==> src/rtl/switch_pkg.sv <==
// Shared types, field positions and small helpers for the switch output arbiter.
package switch_pkg;

    localparam int        N_PORTS   = 3;
    localparam logic [1:0] DST_DROP = 2'd0;
    localparam int        DST_MSB   = 7;
    localparam int        DST_LSB   = 6;
    localparam int        PAYLOAD_W = 6;

    typedef logic [1:0] port_idx_t;

    function automatic port_idx_t inc_mod3(input port_idx_t p);
        case (p)
            2'd0:    return 2'd1;
            2'd1:    return 2'd2;
            default: return 2'd0;
        endcase
    endfunction

    function automatic port_idx_t dst_of(input logic [7:0] b);
        return b[DST_MSB:DST_LSB];
    endfunction

endpackage

==> src/rtl/switch_output_arbiter_if.sv <==
// Ingress FIFO heads, pop strobes and output RAM write ports of the arbiter.
interface switch_output_arbiter_if #(parameter int AW = 4);

    logic          empty1, empty2, empty3;
    logic [7:0]    q1, q2, q3;
    logic          rdreq1, rdreq2, rdreq3;
    logic [2:0]    drain;
    logic [2:0]    ram_we;
    logic [AW-1:0] ram_addr1, ram_addr2, ram_addr3;
    logic [7:0]    ram_data1, ram_data2, ram_data3;
    logic [AW:0]   occ1, occ2, occ3;
    logic [7:0]    drop_count;

    modport master (
        output empty1, empty2, empty3, q1, q2, q3, drain,
        input  rdreq1, rdreq2, rdreq3, ram_we,
        input  ram_addr1, ram_addr2, ram_addr3,
        input  ram_data1, ram_data2, ram_data3,
        input  occ1, occ2, occ3, drop_count
    );

    modport slave (
        input  empty1, empty2, empty3, q1, q2, q3, drain,
        output rdreq1, rdreq2, rdreq3, ram_we,
        output ram_addr1, ram_addr2, ram_addr3,
        output ram_data1, ram_data2, ram_data3,
        output occ1, occ2, occ3, drop_count
    );

endinterface

==> src/rtl/switch_output_arbiter_rr_arbiter3.sv <==
// Three-way round-robin arbiter: combinational one-hot grant, pointer moves past the winner.
module rr_arbiter3
    import switch_pkg::*;
(
    input  logic       clk,
    input  logic       reset,
    input  logic [2:0] i_req,
    output logic [2:0] o_grant
);

    port_idx_t r_ptr;
    port_idx_t w_i0, w_i1, w_i2, w_gidx;
    logic      w_any;

    assign w_i0 = r_ptr;
    assign w_i1 = inc_mod3(w_i0);
    assign w_i2 = inc_mod3(w_i1);

    // first requester found scanning from the pointer
    always_comb begin
        w_gidx  = r_ptr;
        w_any   = 1'b0;
        o_grant = 3'b000;
        if (i_req[w_i0]) begin
            w_gidx = w_i0;
            w_any  = 1'b1;
        end else if (i_req[w_i1]) begin
            w_gidx = w_i1;
            w_any  = 1'b1;
        end else if (i_req[w_i2]) begin
            w_gidx = w_i2;
            w_any  = 1'b1;
        end else begin
            w_any  = 1'b0;
        end
        if (w_any) begin
            o_grant[w_gidx] = 1'b1;
        end else begin
            o_grant = 3'b000;
        end
    end

    // pointer update
    always_ff @(posedge clk) begin
        if (!reset) begin
            r_ptr <= 2'd0;
        end else if (w_any) begin
            r_ptr <= inc_mod3(w_gidx);
        end else begin
            r_ptr <= r_ptr;
        end
    end

endmodule

==> src/rtl/switch_output_arbiter.sv <==
// Routes ingress FIFO heads to three output buffer RAMs with per-port
// round-robin arbitration, credit-tracked occupancy and a registered write stage.
module switch_output_arbiter
    import switch_pkg::*;
#(
    parameter int DEPTH = 16,
    parameter int AW    = 4
)
(
    input  logic                     clk,
    input  logic                     reset,
    switch_output_arbiter_if.slave   bus
);

    localparam logic [AW:0] OCC_FULL = (AW+1)'(DEPTH);

    logic [7:0]         w_q       [N_PORTS];
    logic [N_PORTS-1:0] w_valid, w_drop, w_gnt_in, w_gnt_any, w_elig;
    logic [N_PORTS-1:0] w_req     [N_PORTS];
    logic [N_PORTS-1:0] w_req_g   [N_PORTS];
    logic [N_PORTS-1:0] w_gnt     [N_PORTS];
    logic [7:0]         w_wdata   [N_PORTS];
    logic [AW:0]        w_occ_nxt [N_PORTS];
    logic [8:0]         w_drop_sum;
    logic [7:0]         w_drop_nxt;

    logic [2:0]         r_we;
    logic [AW-1:0]      r_addr    [N_PORTS];
    logic [AW-1:0]      r_wptr    [N_PORTS];
    logic [7:0]         r_data    [N_PORTS];
    logic [AW:0]        r_occ     [N_PORTS];
    logic [7:0]         r_drop_cnt;

    assign w_q[0]  = bus.q1;
    assign w_q[1]  = bus.q2;
    assign w_q[2]  = bus.q3;
    assign w_valid = {~bus.empty3, ~bus.empty2, ~bus.empty1};

    // decode destinations, drops and per-port eligibility; w_req[j] is the request vector of port j+1
    always_comb begin
        w_drop = 3'b000;
        w_elig = 3'b000;
        for (int j = 0; j < N_PORTS; j++) begin
            for (int i = 0; i < N_PORTS; i++) begin
                w_req[j][i] = w_valid[i] && (dst_of(w_q[i]) == port_idx_t'(j + 1));
            end
            w_elig[j]   = (r_occ[j] < OCC_FULL) || ((r_occ[j] == OCC_FULL) && bus.drain[j]);
            w_req_g[j]  = (reset && w_elig[j]) ? w_req[j] : 3'b000;
        end
        for (int i = 0; i < N_PORTS; i++) begin
            w_drop[i] = w_valid[i] && (dst_of(w_q[i]) == DST_DROP);
        end
    end

    for (genvar g = 0; g < N_PORTS; g++) begin : g_arb
        rr_arbiter3 u_arb (
            .clk     (clk),
            .reset   (reset),
            .i_req   (w_req_g[g]),
            .o_grant (w_gnt[g])
        );
    end

    // merge grants, build write words and next occupancy/drop count
    always_comb begin
        w_gnt_in = 3'b000;
        for (int j = 0; j < N_PORTS; j++) begin
            w_gnt_in     = w_gnt_in | w_gnt[j];
            w_gnt_any[j] = |w_gnt[j];
            w_wdata[j]   = 8'h00;
            for (int i = 0; i < N_PORTS; i++) begin
                w_wdata[j] = w_wdata[j] |
                    ({8{w_gnt[j][i]}} & {port_idx_t'(i + 1), w_q[i][PAYLOAD_W-1:0]});
            end
            case ({w_gnt_any[j], bus.drain[j]})
                2'b10:   w_occ_nxt[j] = r_occ[j] + (AW+1)'(1);
                2'b01:   w_occ_nxt[j] = (r_occ[j] == '0) ? r_occ[j] : r_occ[j] - (AW+1)'(1);
                default: w_occ_nxt[j] = r_occ[j];
            endcase
        end
        w_drop_sum = {1'b0, r_drop_cnt} + {8'h00, w_drop[0]} + {8'h00, w_drop[1]} + {8'h00, w_drop[2]};
        w_drop_nxt = (w_drop_sum > 9'd255) ? 8'hFF : w_drop_sum[7:0];
    end

    assign bus.rdreq1 = reset & (w_gnt_in[0] | w_drop[0]);
    assign bus.rdreq2 = reset & (w_gnt_in[1] | w_drop[1]);
    assign bus.rdreq3 = reset & (w_gnt_in[2] | w_drop[2]);

    // registered write stage, occupancy counters and drop counter
    always_ff @(posedge clk) begin
        if (!reset) begin
            r_we       <= 3'b000;
            r_drop_cnt <= 8'h00;
            for (int j = 0; j < N_PORTS; j++) begin
                r_addr[j] <= '0;
                r_wptr[j] <= '0;
                r_data[j] <= 8'h00;
                r_occ[j]  <= '0;
            end
        end else begin
            r_we       <= w_gnt_any;
            r_drop_cnt <= w_drop_nxt;
            for (int j = 0; j < N_PORTS; j++) begin
                r_occ[j] <= w_occ_nxt[j];
                if (w_gnt_any[j]) begin
                    r_addr[j] <= r_wptr[j];
                    r_data[j] <= w_wdata[j];
                    r_wptr[j] <= r_wptr[j] + AW'(1);
                end else begin
                    r_addr[j] <= r_addr[j];
                    r_data[j] <= r_data[j];
                    r_wptr[j] <= r_wptr[j];
                end
            end
        end
    end

    assign bus.ram_we     = r_we;
    assign bus.ram_addr1  = r_addr[0];
    assign bus.ram_addr2  = r_addr[1];
    assign bus.ram_addr3  = r_addr[2];
    assign bus.ram_data1  = r_data[0];
    assign bus.ram_data2  = r_data[1];
    assign bus.ram_data3  = r_data[2];
    assign bus.occ1       = r_occ[0];
    assign bus.occ2       = r_occ[1];
    assign bus.occ3       = r_occ[2];
    assign bus.drop_count = r_drop_cnt;

endmodule

==> src/flat_wrapper.sv <==
// flat-port wrapper written by rule: the top's interface ports become plain ports
module switch_output_arbiter_flat import switch_pkg::*;
#(
    parameter int DEPTH = 16,
    parameter int AW    = 4
)
  (clk, reset, bus_empty1, bus_empty2, bus_empty3, bus_q1, bus_q2, bus_q3, bus_drain, bus_rdreq1, bus_rdreq2, bus_rdreq3, bus_ram_we, bus_ram_addr1, bus_ram_addr2, bus_ram_addr3, bus_ram_data1, bus_ram_data2, bus_ram_data3, bus_occ1, bus_occ2, bus_occ3, bus_drop_count);
  switch_output_arbiter_if #(.AW(AW)) bus_i ();
  input  logic clk;
  input  logic reset;
  input wire logic [$bits(bus_i.empty1)-1:0] bus_empty1;
  input wire logic [$bits(bus_i.empty2)-1:0] bus_empty2;
  input wire logic [$bits(bus_i.empty3)-1:0] bus_empty3;
  input wire logic [$bits(bus_i.q1)-1:0] bus_q1;
  input wire logic [$bits(bus_i.q2)-1:0] bus_q2;
  input wire logic [$bits(bus_i.q3)-1:0] bus_q3;
  input wire logic [$bits(bus_i.drain)-1:0] bus_drain;
  output wire logic [$bits(bus_i.rdreq1)-1:0] bus_rdreq1;
  output wire logic [$bits(bus_i.rdreq2)-1:0] bus_rdreq2;
  output wire logic [$bits(bus_i.rdreq3)-1:0] bus_rdreq3;
  output wire logic [$bits(bus_i.ram_we)-1:0] bus_ram_we;
  output wire logic [$bits(bus_i.ram_addr1)-1:0] bus_ram_addr1;
  output wire logic [$bits(bus_i.ram_addr2)-1:0] bus_ram_addr2;
  output wire logic [$bits(bus_i.ram_addr3)-1:0] bus_ram_addr3;
  output wire logic [$bits(bus_i.ram_data1)-1:0] bus_ram_data1;
  output wire logic [$bits(bus_i.ram_data2)-1:0] bus_ram_data2;
  output wire logic [$bits(bus_i.ram_data3)-1:0] bus_ram_data3;
  output wire logic [$bits(bus_i.occ1)-1:0] bus_occ1;
  output wire logic [$bits(bus_i.occ2)-1:0] bus_occ2;
  output wire logic [$bits(bus_i.occ3)-1:0] bus_occ3;
  output wire logic [$bits(bus_i.drop_count)-1:0] bus_drop_count;
  assign bus_i.empty1 = bus_empty1;
  assign bus_i.empty2 = bus_empty2;
  assign bus_i.empty3 = bus_empty3;
  assign bus_i.q1 = bus_q1;
  assign bus_i.q2 = bus_q2;
  assign bus_i.q3 = bus_q3;
  assign bus_i.drain = bus_drain;
  assign bus_rdreq1 = bus_i.rdreq1;
  assign bus_rdreq2 = bus_i.rdreq2;
  assign bus_rdreq3 = bus_i.rdreq3;
  assign bus_ram_we = bus_i.ram_we;
  assign bus_ram_addr1 = bus_i.ram_addr1;
  assign bus_ram_addr2 = bus_i.ram_addr2;
  assign bus_ram_addr3 = bus_i.ram_addr3;
  assign bus_ram_data1 = bus_i.ram_data1;
  assign bus_ram_data2 = bus_i.ram_data2;
  assign bus_ram_data3 = bus_i.ram_data3;
  assign bus_occ1 = bus_i.occ1;
  assign bus_occ2 = bus_i.occ2;
  assign bus_occ3 = bus_i.occ3;
  assign bus_drop_count = bus_i.drop_count;
  switch_output_arbiter #(.DEPTH(DEPTH), .AW(AW)) u_core (.clk(clk), .reset(reset), .bus(bus_i));
endmodule
==> config.mk <==
export PLATFORM = ihp-sg13g2
export DESIGN_NAME = switch_output_arbiter_flat
export DESIGN_NICKNAME = d
export VERILOG_FILES = /design/src/rtl/switch_pkg.sv /design/src/rtl/switch_output_arbiter_if.sv /design/src/rtl/switch_output_arbiter_rr_arbiter3.sv /design/src/rtl/switch_output_arbiter.sv /design/src/flat_wrapper.sv
export SDC_FILE = /design/constraint.sdc
export NUM_CORES = 1
export LEC_CHECK = 0
export BUFFER_PORTS_ARGS = -buffer_cell sg13g2_buf_4
export CAP_MARGIN = 5
export CORE_UTILIZATION = 40
export CTS_CLUSTER_SIZE = 6
export DETAILED_ROUTE_END_ITERATION = 8
export SETUP_SLACK_MARGIN = 0.05
export SLEW_MARGIN = 0
export SYNTH_ARGS = -nofsm -noshare
export SYNTH_HDL_FRONTEND = slang
export SYNTH_SLANG_ARGS = --single-unit
==> constraint.sdc <==
create_clock -name clk -period 1.7 [get_ports clk]
set_clock_uncertainty 0.1 [all_clocks]
set_input_delay 0.085 -clock clk [delete_from_list [all_inputs] [get_ports clk]]
set_output_delay 0.085 -clock clk [all_outputs]
set_load 0.02 [all_outputs]
==> results_dict.tcl, run 1 <==
set metrics [dict create \
    setup_slack_ns 0.09199 \
    drive_gt1_share_pct 18.23 \
    start_util_pct 40.81 \
    status "finished, violations left" \
    route.detailed.drc 0 \
    grt_setup_unrepaired "true" \
    synth_cell_types 35 \
    failed_checks "fanout limit" \
    final-max-slew-violation-count 0 \
    setup_tns_ns 0 \
    path_clk_slew_ns 0.03 \
    worstSetupEndpointType "output pin" \
    htreeDepth 4 \
    wire_per_inst_um 24.00 \
    hpwl_um 13930 \
    cts_root_buffer "buf_8" \
    min_path_type "primary input to flip-flop" \
    finalCritPeriodShare_pct 94.59 \
    clk_latency_ns 0.30 \
    p_per_area_nw_per_um2 508.1 \
    ys_seq_elements 80 \
    cts_buffer_depth 2 \
    dp_slack_ns 0.1042 \
    track_usage_pct 7.857 \
    pin_count 97 \
    synth_compound_area_share_pct 16.63 \
    synthFlopType "dfrbpq_1" \
    syn_inst 522 \
    hold_violations 0 \
    first_pass_iters 5 \
    min_period_ns 1.608 \
    rows 37 \
    finalPower_mw 5.719 \
    max_slew_margin_pct 87.59 \
    crit_path_start_kind "flip-flop" \
    cp.arrival_ns 1.42 \
    antenna_found_initial 0 \
    ir_worst_vdd_mv 12.92 \
    taps 0 \
    vias 4389 \
    core_area_um2 19870 \
    gr-total-overflow 0 \
    postSynthAreaPerCell_um2 15.54 \
    die_w_um 177.4 \
    fillers 1084 \
    leakage_nw 618.3 \
    via_per_inst 5.883 \
    synth_comb_area_leader "simple AND/OR/NAND/NOR gates" \
    drv_fanout 1 \
    wl_um 17910 \
    cts.sink_count 80 \
    nNetsFinal 780 \
    final_cells 746 \
    synth-simple-area-share_pct 23.85 \
    final_core_util_pct 56.64 \
    final_antenna_net_count 0 \
    port_buffers 96 \
    worst_pin_slew_ns 0.3111 \
    r2r_setup_slack_ns 0.19 \
    critical_path_required_ns 1.51 \
    syn_to_final_growth_pct 38.77 \
    yosysSeqAreaShare_pct 48.33 \
    synth_xor_area_share_pct 2.864 \
    worst-setup-path-type "flip-flop to output pin" \
    grt_start_max_net_pins 17 \
    crit_fanout 7 \
    grt_pass1_wl_um 28220 \
    final_common_cell "buf_4" \
    dpl.cell_count 700 \
    max_freq_mhz 621.9 \
    synth.yosys.warnings 2 \
    final_cell_mix "97 x buf_4, 80 x tiehi, 77 x dfrbpq_1, 66 x nand2_1, 51 x nor2_1" \
    final_cell_area_um2 11250 \
    grt_pass1_vias 4386 \
    hold_slack_ns 0.01655 \
    setup_viol 0 \
    cts_tree "built" \
    cap_violations 0 \
    drt_iter0_drc 230 \
    finalWeightedCongestion 0.5793 \
    dieArea_um2 31470 \
    synth.area.mux_share_pct 2.461 \
    die_y_um 177.4 \
    cts_buffers 17 \
    place_area_um2 10050 \
    synth_area_um2 8110 \
    diodes 0 \
]
logic make-up (layout without fill, tap and decap cells):
| logic type | Yosys count | after routing |
|---|---|---|
| buffers and inverters | 62 | 207 |
| AOI/OAI and AO/OA | 130 | 130 |
| other | 1 | 80 |
| xor gates and xnor gates | 16 | 16 |
| DFF | 80 | 80 |
| and+or+nand+nor | 222 | 222 |
| muxes | 11 | 11 |
worst paths after layout:
kind | start | to | cells past startpoint
hold reg to reg | u_core.r_wptr[2][3] | u_core.r_addr[2][3] | 2
hold / removal | reset | u_core.bus.drop_count[2] | 4
setup reg to reg | u_core.r_occ[0][3] | u_core.r_occ[0][0] | 7
setup / recovery | u_core.r_occ[0][12] | bus_rdreq1 | 8
flip-flops by register name (all words and copies together) (netlist names):
register                  count
u_core.r_data                24
u_core.r_occ                 15
u_core.r_addr                12
u_core.r_wptr                12
u_core.bus.drop_count         8
u_core.g_arb.u_arb.r_ptr      6
u_core.bus.ram_we             3
Yosys cell counts, types with 10 or more instances:
library cell | number | area, um^2
nand3_1 | 15 | 136.1
inv_1 | 22 | 119.8
buf_2 | 10 | 90.72
a21oi_1 | 22 | 199.6
a22oi_1 | 45 | 488.2
a21o_1 | 11 | 139.7
mux2_1 | 11 | 199.6
xnor2_1 | 12 | 174.2
buf_1 | 26 | 188.7
dfrbpq_1 | 80 | 3919
nor2_1 | 53 | 384.7
and2_1 | 15 | 136.1
nand2_1 | 69 | 500.8
o21ai_1 | 43 | 390.1
nor2b_1 | 17 | 154.2
power breakdown:
part	total, mW	switching, mW	internal (mW)
clock network	2.01	0.604	1.41
logic	0.865	0.444	0.421
registers	2.84	0.0968	2.75
total	5.72	1.14	4.57
layout make-up:
class	instances	area (um^2)	share of cell area, %
flip-flops and latches	80	3925	34.87
multi-input cells	379	3758	33.39
repair buffers	167	2116	18.80
clock buffers	17	749.3	6.658
tie cells	80	580.6	5.159
inverters	23	127.0	1.128
layer usage:
layer	track usage [%]	up-vias	wire, um	part of all wire (%)
Metal5	0	-	0	0
Metal4	0.2873	0	846	4.7
Metal3	12.20	169	7965	44
Metal2	19.78	1969	9093	51
Metal1	-	2251	-	-
timing repair:
item | CTS | global route
hold buffers | 21 | 0
pin swaps | 7 | 3
endpoints found under the hold margin | 21 | 0
endpoints found under the setup margin | 3 | 22
setup buffers | 7 | 1
gates resized for setup | 5 | 7
worst max-delay path: stages, from the launching register on:
cell and delay, ns:
dfrbpq_2 0.22, or4_1 0.24, o21ai_1 0.10, buf_2 0.12, nand2_2 0.05, a221oi_1 0.12, nor4_1 0.07, nor2_1 0.09
buf_4 0.13
(Power assumes the default switching activity.)
==> run 2, diff against run 1 <==
- CORE_UTILIZATION: 40 -> 55
- PLACE_DENSITY: default -> 0.81
==> run 2 against run 1 <==
  * The run ends with fanout limit, setup timing unresolved
  * Fmax decreased by 5.8%
  * Total power decreased by 13%
  * Sequential share of layout area increased by 0.81 points
  * Critical path type unchanged
  * Critical endpoint is now bus_rdreq3
  * Highest routed layer is now Metal5
==> results_dict.tcl, run 2 (same netlist as run 1, synthesis figures left out) <==
set metrics [dict create \
    port_buffers 96 \
    critical_path_required_ns 1.51 \
    grt_start_max_net_pins 17 \
    grt_use_metal3_pct 15.37 \
    track_usage_pct 10.46 \
    multi_input_area_um2 3776 \
    clk_latency_ns 0.33 \
    largest_reg_flops 24 \
    core_area_um2 14170 \
    seqCellArea_um2 3935 \
    min_path_type "primary input to flip-flop" \
    reg.largest.list "u_core.r_data (24), u_core.r_occ (15)" \
    first_pass_iters 4 \
    cap_violations 0 \
    taps 0 \
    crit_end "bus_rdreq3" \
    leakage_nw 279.3 \
    finalCritPeriodShare_pct 100.4 \
    grt_pass1_vias 4479 \
    cp.arrival_ns 1.52 \
    die_y_um 156.4 \
    max_slew_margin_pct 89.70 \
    r2r_setup_slack_ns 0.12 \
    antenna_found_initial 0 \
    hpwl_um 14000 \
    status "finished, violations left" \
    worst_pin_slew_ns 0.2582 \
    path_clk_slew_ns 0.03 \
    clkPwrFrac_pct 23.9 \
    power_switching_mw 1.046 \
    vias 4585 \
    cts.sink_count 80 \
    intPower_mw 3.901 \
    grt_setup_unrepaired "true" \
    min_period_ns 1.707 \
    diodes 0 \
    p_per_area_nw_per_um2 448.6 \
    p_sw_share_pct 21.14 \
    nNetsFinal 792 \
    crit_path_start_kind "flip-flop" \
    grtUsagemetal2_pct 26.92 \
    busiest_layer "Metal2" \
    place_area_um2 10070 \
    ir_worst_vdd_mv 8.381 \
    drt_iter0_drc 306 \
    setup_slack_ns -0.006516 \
    worstRegToRegCells 8 \
    cts_tree "built" \
    final_cell_area_um2 11030 \
    cts_buffers 17 \
    via_per_inst 6.049 \
    final_cells 758 \
    grt_pass1_wl_um 29290 \
    dieArea_um2 24470 \
    htreeDepth 4 \
    crit_fanout 3 \
    drv_fanout 1 \
    hold_violations 0 \
    cts_root_buffer "buf_4" \
    final_core_util_pct 77.82 \
    p_seq_share_pct 57.5 \
    use_metal4_pct 0.9709 \
    finalWeightedCongestion 0.5737 \
    dpl.cell_count 702 \
    syn_to_final_growth_pct 36.00 \
    rows 31 \
    top_register "u_core.r_data" \
    route.detailed.drc 0 \
    failed_checks "fanout limit, setup timing" \
    worstSetupEndpointType "output pin" \
    final_common_cell "buf_4" \
    setup_viol 1 \
    setup.worst_path.start "u_core.r_occ[0][12]" \
    r2r_end "u_core.r_data[2][1]" \
    p_comb_share_pct 18.6 \
    dp_slack_ns 0.1172 \
    final_antenna_net_count 0 \
    worst-setup-path-type "flip-flop to output pin" \
    die_w_um 156.4 \
    final_cell_mix "97 x buf_4, 80 x tiehi, 71 x dfrbpq_1, 65 x nand2_1, 52 x buf_1" \
    wl_um 18560 \
    max_freq_mhz 586.0 \
    wire_per_inst_um 24.49 \
    drive_gt1_share_pct 19.39 \
    pin_count 97 \
    worstReg2RegStart "u_core.r_occ[0][12]" \
    start_util_pct 57.22 \
    cts_buffer_depth 2 \
    fillers 598 \
    final-max-slew-violation-count 0 \
    setup_tns_ns -0.006516 \
    gr-total-overflow 0 \
]
==> run 2: changes by cell type in the layout (fill, tap and decap cells not counted), sizes merged <==
cell,change
buf,+10
dlygate4sd3,+2
==> run 2: routing by layer <==
layer / up-vias / wire, um
Metal5: - / 15
Metal4: 4 / 1469
Metal3: 249 / 7649
Metal2: 2050 / 9427
Metal1: 2282 / -
==> run 2: timing repair <==
item / CTS / global route
setup endpoints to repair: 3 / 29
setup buffers: 8 / 8
resized for setup: 10 / 13
hold buffers: 23 / 0
endpoints found under the hold margin: 23 / 0
pin swaps: 11 / 12
==> run 2: power groups by stage <==
stage	Clock (mW)	Combinational [mW]	Sequential, mW
2_1_floorplan	0	0.461	2.88
3_3_place_gp	0	0.767	2.86
3_5_place_dp	0	0.784	2.87
4_1_cts	1.20	0.867	2.85
5_1_grt	1.29	0.996	2.86
6_report	1.18	0.918	2.85
==> run 2: layout make-up <==
cell class | instances | share of cell area [%]
flip-flops and latches | 80 | 35.68
clock buffers | 17 | 3.553
inverters | 23 | 1.152
multi-input cells | 379 | 34.23
tie cells | 80 | 5.264
repair buffers | 179 | 20.12
==> run 2: worst min-delay path by stage <==
| stage | from | depth (start not counted) | endpoint | slack, ns |
|---|---|---|---|---|
| after CTS | bus_drain[2] | 5 | u_core.r_occ[0][11] | 0.01 |
| after detailed placement | reset | 2 | u_core.r_occ[0][12] | 0.18 |
| after global placement | reset | 2 | u_core.r_occ[0][12] | 0.17 |
| after global routing | bus_drain[2] | 5 | u_core.r_occ[0][11] | 0.02 |
| final | bus_drain[2] | 5 | u_core.r_occ[0][11] | 0.03 |
| after floorplan | bus_q3[0] | 2 | u_core.r_data[1][0] | 0.11 |
==> run 2: stage by stage <==
stage | hold slack (ns) | power, mW
finish | 0.03075 | 4.948
global route | 0.02101 | 5.139
CTS | 0.01071 | 4.917
detailed placement | 0.1814 | 3.654
global placement | 0.1747 | 3.631
floorplan | 0.1079 | 3.344
==> run 2: worst max-delay path, stage by stage, from the launching register on <==
cell      delay [ns]
dfrbpq_2        0.20
or4_1           0.22
o21ai_1         0.16
buf_1           0.12
nand2b_1        0.08
nor2_2          0.09
nor4_1          0.06
nor2_1          0.12
buf_4           0.14
